===== config.mk =====
export PLATFORM = ihp-sg13g2
export DESIGN_NAME = hit_detector
export DESIGN_NICKNAME = d
export VERILOG_FILES = /design/src/rtl/hit_detector_pkg.sv /design/src/rtl/aabb_overlap.sv /design/src/rtl/hit_detector.sv
export SDC_FILE = /design/constraint.sdc
export NUM_CORES = 1
export LEC_CHECK = 0
export ABC_AREA = 1
export BUFFER_PORTS_ARGS = -buffer_cell sg13g2_buf_2
export CAP_MARGIN = 10
export CORE_MARGIN = 24
export CORE_UTILIZATION = 49
export CTS_BUF_LIST = sg13g2_buf_16
export DETAILED_ROUTE_END_ITERATION = 8
export GPL_TIMING_DRIVEN = 0
export PLACE_DENSITY = 0.82
export SETUP_SLACK_MARGIN = 0.4
export SLEW_MARGIN = 20
export SYNTH_ARGS = -nofsm -noshare
export SYNTH_HDL_FRONTEND = slang
export SYNTH_SLANG_ARGS = --single-unit

===== constraint.sdc =====
create_clock -name clk -period 1.2 [get_ports clk]
set_clock_uncertainty 0.1 [all_clocks]
set_input_delay 0.12 -clock clk [delete_from_list [all_inputs] [get_ports clk]]
set_output_delay 0.12 -clock clk [all_outputs]
set_load 0.05 [all_outputs]

===== src/rtl/hit_detector_pkg.sv =====
// Shared types and default constants for the player hit detector.
// State encoding and counter widths are fixed here so game control can decode them.
package hit_detector_pkg;

    typedef enum logic [1:0] {
        ST_ARMED = 2'b00,
        ST_GRACE = 2'b01,
        ST_DEAD  = 2'b11
    } state_t;

    localparam int DEF_COORD_W      = 10;
    localparam int DEF_PLAYER_SZ    = 16;
    localparam int DEF_ENEMY_SZ     = 16;
    localparam int DEF_GRACE_FRAMES = 60;
    localparam int DEF_MAX_HITS     = 3;
    localparam int HIT_CNT_W        = 2;
    localparam int TIMER_W          = 8;

endpackage


===== src/rtl/aabb_overlap.sv =====
// Combinational axis-aligned box overlap test; box A at (a_x,a_y), box B at (b_x,b_y).
// Edge sums use one extra bit so boxes near the right/bottom border never wrap.
module aabb_overlap
    import hit_detector_pkg::*;
#(
    parameter int COORD_W = DEF_COORD_W,
    parameter int A_SZ    = DEF_PLAYER_SZ,
    parameter int B_SZ    = DEF_ENEMY_SZ
) (
    input  logic [COORD_W-1:0] i_a_x,
    input  logic [COORD_W-1:0] i_a_y,
    input  logic [COORD_W-1:0] i_b_x,
    input  logic [COORD_W-1:0] i_b_y,
    input  logic               i_valid,
    output logic               o_overlap
);

    logic [COORD_W:0] w_a_x_end;
    logic [COORD_W:0] w_a_y_end;
    logic [COORD_W:0] w_b_x_end;
    logic [COORD_W:0] w_b_y_end;

    assign w_a_x_end = {1'b0, i_a_x} + (COORD_W+1)'(A_SZ);
    assign w_a_y_end = {1'b0, i_a_y} + (COORD_W+1)'(A_SZ);
    assign w_b_x_end = {1'b0, i_b_x} + (COORD_W+1)'(B_SZ);
    assign w_b_y_end = {1'b0, i_b_y} + (COORD_W+1)'(B_SZ);

    // Strict compares: boxes that only share an edge are not overlapping.
    assign o_overlap = i_valid
                     & ({1'b0, i_a_x} < w_b_x_end)
                     & ({1'b0, i_b_x} < w_a_x_end)
                     & ({1'b0, i_a_y} < w_b_y_end)
                     & ({1'b0, i_b_y} < w_a_y_end);

endmodule


===== src/rtl/hit_detector.sv =====
// Player/enemy collision to single-cycle hit pulse, with frame-based grace window and death.
// Build option HIT_REARM_EN: leaving grace also waits for the overlap to clear.
module hit_detector
    import hit_detector_pkg::*;
#(
    parameter int COORD_W      = DEF_COORD_W,
    parameter int PLAYER_SZ    = DEF_PLAYER_SZ,
    parameter int ENEMY_SZ     = DEF_ENEMY_SZ,
    parameter int GRACE_FRAMES = DEF_GRACE_FRAMES,
    parameter int MAX_HITS     = DEF_MAX_HITS
) (
    input  logic                 clk,
    input  logic                 rst_n,
    input  logic                 i_frame_tick,
    input  logic                 i_enable,
    input  logic [COORD_W-1:0]   i_player_x,
    input  logic [COORD_W-1:0]   i_player_y,
    input  logic [COORD_W-1:0]   i_enemy_x,
    input  logic [COORD_W-1:0]   i_enemy_y,
    input  logic                 i_enemy_valid,
    output logic                 o_was_hit,
    output logic                 o_invuln,
    output logic [HIT_CNT_W-1:0] o_hit_count,
    output logic                 o_dead
);

    logic                 w_ovl;
    logic                 r_coll_q;
    state_t               r_state;
    state_t               w_state_nxt;
    logic [TIMER_W-1:0]   r_timer;
    logic [TIMER_W-1:0]   w_timer_nxt;
    logic [HIT_CNT_W-1:0] r_hit_count;
    logic [HIT_CNT_W-1:0] w_hit_count_nxt;
    logic                 r_was_hit;
    logic                 w_was_hit_nxt;

    aabb_overlap #(
        .COORD_W (COORD_W),
        .A_SZ    (PLAYER_SZ),
        .B_SZ    (ENEMY_SZ)
    ) u_overlap (
        .i_a_x     (i_player_x),
        .i_a_y     (i_player_y),
        .i_b_x     (i_enemy_x),
        .i_b_y     (i_enemy_y),
        .i_valid   (i_enemy_valid),
        .o_overlap (w_ovl)
    );

    always_ff @(posedge clk or negedge rst_n) begin
        if (!rst_n) begin
            r_coll_q    <= 1'b0;
            r_state     <= ST_ARMED;
            r_timer     <= '0;
            r_hit_count <= '0;
            r_was_hit   <= 1'b0;
        end else begin
            r_coll_q    <= w_ovl & i_enable;
            r_state     <= w_state_nxt;
            r_timer     <= w_timer_nxt;
            r_hit_count <= w_hit_count_nxt;
            r_was_hit   <= w_was_hit_nxt;
        end
    end

    always_comb begin
        w_state_nxt     = r_state;
        w_timer_nxt     = r_timer;
        w_hit_count_nxt = r_hit_count;
        w_was_hit_nxt   = 1'b0;
        case (r_state)
            ST_ARMED: begin
                // A frame tick coinciding with the hit is not charged to the new timer.
                if (r_coll_q) begin
                    w_was_hit_nxt   = 1'b1;
                    w_hit_count_nxt = r_hit_count + HIT_CNT_W'(1);
                    if (w_hit_count_nxt == HIT_CNT_W'(MAX_HITS)) begin
                        w_state_nxt = ST_DEAD;
                    end else begin
                        w_state_nxt = ST_GRACE;
                        w_timer_nxt = TIMER_W'(GRACE_FRAMES);
                    end
                end
            end
            ST_GRACE: begin
`ifdef HIT_REARM_EN
                if (r_timer == '0) begin
                    if (!r_coll_q) w_state_nxt = ST_ARMED;
                end else if (i_frame_tick) begin
                    w_timer_nxt = r_timer - TIMER_W'(1);
                    if (r_timer == TIMER_W'(1) && !r_coll_q) w_state_nxt = ST_ARMED;
                end
`else
                if (i_frame_tick) begin
                    w_timer_nxt = r_timer - TIMER_W'(1);
                    if (r_timer == TIMER_W'(1)) w_state_nxt = ST_ARMED;
                end
`endif
            end
            ST_DEAD: begin
                w_state_nxt = ST_DEAD;
            end
            default: begin
                w_state_nxt = ST_ARMED;
            end
        endcase
    end

    assign o_was_hit   = r_was_hit;
    assign o_invuln    = (r_state == ST_GRACE);
    assign o_dead      = (r_state == ST_DEAD);
    assign o_hit_count = r_hit_count;

endmodule

==> results of run 1 <==
==> area by class of cell <==
type                            count  area (sq um)  area share [%]
Multi-Input combinational cell    189          1800            47.8
Timing Repair Buffer               82           900            23.9
Sequential cell                    14           697            18.5
Inverter                           41           229            6.07
Clock buffer                        3           136            3.61
Clock inverter                      1          5.44           0.144
==> worst paths after layout <==
kind / startpoint / endpoint / slack, ns / cells past startpoint
min in group asynchronous: rst_n / r_timer[2] / 0.29 / 2
hold / removal: i_enemy_valid / r_coll_q / 0.13 / 5
hold reg to reg: o_hit_count[1] / o_hit_count[1] / 0.19 / 1
max in group asynchronous: rst_n / r_timer[7] / 0.65 / 2
setup / recovery: r_state[0] / r_timer[7] / -0.17 / 9
setup reg to reg: r_state[0] / r_timer[7] / -0.17 / 9
==> metal layers <==
metal	track usage [%]	part of all wire (%)	wire [um]	vias to the layer above
Metal1	-	-	-	959
Metal3	8.04	39	2480	54
Metal5	0	0	0	-
Metal4	0.0325	4.5	292	0
Metal2	15.2	57	3650	752
==> worst max-delay path: cells and delay by family, from the launching register on <==
kind	cells	cell delay [ns]
AND/OR/NAND/NOR	7	0.71
flip-flops	1	0.19
AO/OA/AOI/OAI	1	0.13
XOR/XNOR	1	0.12
==> state kept, by name (all words and copies together) (netlist names) <==
signal and flops:
r_timer 8, r_state 2, r_coll_q 1, o_hit_count 2, o_was_hit 1
==> synth_stat cells, types with 3 or more instances <==
cell,count,area share (%)
nor3_1,4,1.4
nor2b_1,4,1.4
nor2_1,25,6.9
a21oi_1,12,4.1
o21ai_1,6,2.1
dfrbpq_1,14,26
nand2b_1,13,4.5
a22oi_1,16,6.6
xnor2_1,15,8.3
nand3_1,13,4.5
inv_1,41,8.5
xor2_1,4,2.2
nand3b_1,3,1.5
nand2_1,64,18
==> cells in the final DEF (no fill, tap or decap) <==
cell,n
nor2_2,5
buf_16,5
or2_1,2
nor3_2,3
nand2b_2,1
nor3_1,2
nand2_2,10
a21oi_2,1
buf_8,9
xnor2_1,15
nand2b_1,12
nor2b_1,3
inv_2,3
nor2b_2,2
buf_2,45
a22oi_1,16
nand4_1,2
o21ai_1,6
nor2_1,22
inv_1,39
nand3_1,13
nand2_1,55
dfrbpq_1,8
nand3b_1,3
nor4_2,1
xor2_1,4
buf_1,26
dfrbpq_2,6
a21oi_1,11
==> cells by family (layout without fill, tap and decap cells) <==
kind of cell    after synthesis  count (layout)  share of synthesized area (%)
compound gates               34              34                           12.8
buf+inv                      41             127                           8.50
flops                        14              14                           26.1
xor+xnor                     19              19                           10.5
simple gates                136             136                           42.1
==> where the power goes <==
group	internal [mW]	switching, mW
clock	0.366	0.128
combinational	0.407	0.466
sequential	0.810	0.0896
==> per-stage QoR <==
step | TNS, ns | util [%] | hold slack [ns] | std cells
4_1_cts | -0.140 | 71.5 | 0.125 | 319
6_report | -0.766 | 75.9 | 0.131 | 330
3_5_place_dp | -0.514 | 62.2 | 0.183 | 295
5_1_grt | -1.38 | 75.9 | 0.171 | 330
2_1_floorplan | -0.202 | - | 0.117 | 244
3_3_place_gp | -0.432 | 62.0 | 0.184 | 293
==> repair_timing <==
action | in CTS | in global routing
pin swaps | 9 | 15
setup buffers | 20 | 11
endpoints found under the setup margin | 15 | 14
cloned | 0 | 0
resized for setup | 20 | 28
==> flow_summary.yaml, run 1 <==
status:
  outcome: "complete, but fails checks"
  violations: "setup timing"
power_and_ir_drop:
  power_density_mw_per_mm2: 602
  p_leak_nw: 102
  report.power.total_mw: 2.27
  vdd_drop_max_mv: 8.01
finish:
  drive_above_1_share_pct: 27.6
  fill_cells: 245
  antenna_cells: 0
  area_growth_pct: 43.4
  layout.nets: 376
  fin_area_sq_mm: 0.00377
timing:
  setup_viol: 7
  rsz0062_at_grt: "yes"
  finalHoldViolCount: 0
  relSlewSlack_pct: 91.0
  tightest_slew_ns: 0.225
  fmax_mhz: 732
  post-route-min-period_ns: 1.37
  finalCritPeriodShare_pct: 114
  fanout_violations: 0
  slew_viol_final: 0
  fin_ws_ns: -0.166
grt:
  grt_pass1_wl_um: 9540
  overflow: 0
  antenna_found_initial: 0
  grt_pass1_vias: 1735
  grt_usage_pct: 5.61
  grt_max_degree: 9
run:
  maxCapViolCount: 0
logic_synthesis:
  ys_types: 21
  syn_nets: 289
  synth_seq_cells: 14
  yosysSeqAreaShare_pct: 26.1
  syn-cell-area_sq_mm: 0.00263
  synth_flop_cell: "dfrbpq_1"
  syn_avg_cell_area_sq_um: 10.8
  ys_warn_count: 1
  syn_inst: 244
critical_path:
  critPathKind: "reg2reg"
  required_ns: 1.10
  path_cells: "nor2b_2 > a22oi_1 > nand2_2 > nor2_2 > nand3b_1 > nor2_2 > nand3_1 > xor2_1 > nor2_1"
  cpPeakStageDelay_ns: 0.19
  crit_arrival_ns: 1.26
  crit_path_top_delay_cell: "dfrbpq_2"
  crit_top_cell: "nor2_2"
  crit_fanout: 4
  start_kind: "register"
  end_kind: "register"
cts:
  cts_tree: "done"
  cts.sinks: 14
  clk_latency_ns: 0.12
  clockRootBuffer: "buf_16"
  cts_max_level: 1
  clkTransAtPathRegs_ns: 0.02
  cts_hold_buf: 0
  cts_buffers: 3
  max-clock-path-buffers: 2
place:
  hpwl_um: 4460
  io_buffers: 49
  dpl-instance-area_sq_mm: 0.00309
  place_ws_ns: -0.211
  place.gp.congestion: 0.502
detailed_routing:
  drt_first_iter_violations: 59
  vias: 1765
  remaining_drc_errors: 0
  avgViaCountPerCell: 5.35
  wire_per_inst_um: 19.5
  final_antenna_net_count: 0
  wl_um: 6420
  dr.pass1.iters: 4
worst_hold_path:
  min_path_type: "in2reg"
die:
  die_area_sq_mm: 0.0147
  placementRows: 18
  die_h_um: 121
  core_sq_mm: 0.00496
  initial_core_util_pct: 52.9
  nWellTaps: 0
  die_x_um: 121
  ios: 50
Power figures use the tool's default switching activity.
==> run 2, diff against run 1 <==
--- a/config.mk
+++ b/config.mk
@@ -13,7 +13,7 @@
 export CTS_BUF_LIST = sg13g2_buf_16
 export DETAILED_ROUTE_END_ITERATION = 8
 export GPL_TIMING_DRIVEN = 0
-export PLACE_DENSITY = 0.82
+export PLACE_DENSITY = 0.84
 export SETUP_SLACK_MARGIN = 0.4
 export SLEW_MARGIN = 20
 export SYNTH_ARGS = -nofsm -noshare
==> run 2 against run 1 <==
  * The flow still finishes with violations (setup timing)
  * Combinational power increased by 8.7%
  * Wire length up 2.1%
  * Non-clock buffer count grew 2
  * Design area is 3.9% higher
  * Flip-flop and latch count unchanged
  * Largest cell class unchanged
==> flow_summary.yaml, run 2 (synthesis results as in run 1) <==
timing:
  fmax_mhz: 770
  fin_ws_ns: -0.0983
  setup_viol: 6
  tightest_slew_ns: 0.219
  finalHoldViolCount: 0
  rsz0062_at_grt: "yes"
  post-route-min-period_ns: 1.30
  relSlewSlack_pct: 91.3
  finalCritPeriodShare_pct: 108
  fanout_violations: 0
  slew_viol_final: 0
die:
  ios: 50
  nWellTaps: 0
  initial_core_util_pct: 52.9
  die_h_um: 121
  die_x_um: 121
  placementRows: 18
  core_sq_mm: 0.00496
  die_area_sq_mm: 0.0147
status:
  violations: "setup timing"
  outcome: "complete, but fails checks"
grt:
  grt_max_degree: 9
  busiest_layer: "Metal2"
  grt_usage_pct: 5.52
  overflow: 0
  gr-usage-metal4_pct: 0.162
  antenna_found_initial: 0
  grt_use_metal2_pct: 14.8
  grt_pass1_wl_um: 9420
  grt_util_metal3_pct: 7.97
  grt_pass1_vias: 1707
finish:
  final_common_cell: "nand2_1"
  final_cell_mix: "51 x nand2_1, 44 x buf_2, 39 x inv_1, 27 x buf_1, 19 x nor2_1"
  multi_input_area_sq_mm: 0.00184
  regArea_sq_um: 691
  utilization_pct: 78.8
  fill_cells: 228
  largest_register_ffs: 8
  area_growth_pct: 49.0
  drive_above_1_share_pct: 29.8
  regMostFlops: "r_timer"
  antenna_cells: 0
  layout.nets: 378
cts:
  cts_tree: "done"
  max-clock-path-buffers: 2
  clkTransAtPathRegs_ns: 0.02
  cts_max_level: 1
  cts_buffers: 3
  clockRootBuffer: "buf_16"
  cts.sinks: 14
  clk_latency_ns: 0.12
detailed_routing:
  drt_first_iter_violations: 92
  final_antenna_net_count: 0
  wire_per_inst_um: 19.7
  dr.pass1.iters: 4
  vias: 1803
  wl_um: 6550
  remaining_drc_errors: 0
  avgViaCountPerCell: 5.43
worst_hold_path:
  min_path_type: "in2reg"
  whs_path_depth: 5
place:
  hpwl_um: 4480
  place.gp.congestion: 0.487
  io_buffers: 49
  place_ws_ns: -0.195
critical_path:
  crit_fanout: 4
  crit_arrival_ns: 1.20
  required_ns: 1.10
  critPathKind: "reg2reg"
  start_kind: "register"
  r2r_cells: 11
  end_kind: "register"
power_and_ir_drop:
  power_density_mw_per_mm2: 596
  vdd_drop_max_mv: 2.46
  p_leak_nw: 99.1
run:
  maxCapViolCount: 0
[run 2: area by class of cell]
cell class,count,area share (%)
clock inverters,1,0.139
inverters,41,5.84
repair buffers,84,25.8
flip-flops and latches,14,17.7
multi-input cells,189,47.1
clock buffers,3,3.48
[run 2: critical path, stage by stage, from the launching register on]
cell,delay (ns)
dfrbpq_2,0.19
nor2b_2,0.09
a22oi_1,0.11
nand2_2,0.08
nor2_2,0.09
buf_1,0.10
inv_2,0.04
nor3_2,0.08
inv_2,0.05
nor3_2,0.10
nand4_1,0.11
nand2_1,0.05
[run 2: worst paths after layout]
| check | end | slack [ns] | startpoint |
|---|---|---|---|
| setup / recovery | r_timer[6] | -0.1 | r_state[0] |
| hold / removal | r_coll_q | 0.14 | i_enemy_valid |
| setup reg to reg | r_timer[6] | -0.1 | r_state[0] |
| hold reg to reg | o_hit_count[1] | 0.19 | o_hit_count[1] |
| max in group asynchronous | o_hit_count[0] | 0.66 | rst_n |
| min in group asynchronous | r_timer[1] | 0.27 | rst_n |
[run 2: metrics by stage]
stage                     setup TNS (ns)  instances  total power [mW]  instance area (sq um)  hold slack, ns
after floorplan                   -0.202        244              1.28                   2630           0.117
after global placement            -0.423        293              1.45                   3080           0.181
after detailed placement          -0.507        295              1.46                   3090           0.191
after CTS                         -0.195        321              2.18                   3610           0.138
after global routing              -0.952        332              2.46                   3910           0.152
final                             -0.344        332              2.33                   3910           0.137
[run 2: per-layer routing]
| layer | up-vias | wire [um] |
|---|---|---|
| Metal2 | 778 | 3810 |
| Metal3 | 58 | 2470 |
| Metal1 | 967 | - |
| Metal4 | 0 | 279 |
| Metal5 | - | 0 |
[run 2: report_power, final]
group / switching (mW) / internal, mW
sequential: 0.0855 / 0.803
combinational: 0.489 / 0.460
clock: 0.130 / 0.366
total: 0.704 / 1.63
[run 2: timing repair]
action | CTS | global route
resized for setup | 26 | 37
setup buffers | 22 | 11
setup endpoints to repair | 15 | 15
pin swaps | 14 | 22
cloned | 0 | 0
hold buffers | 0 | 0
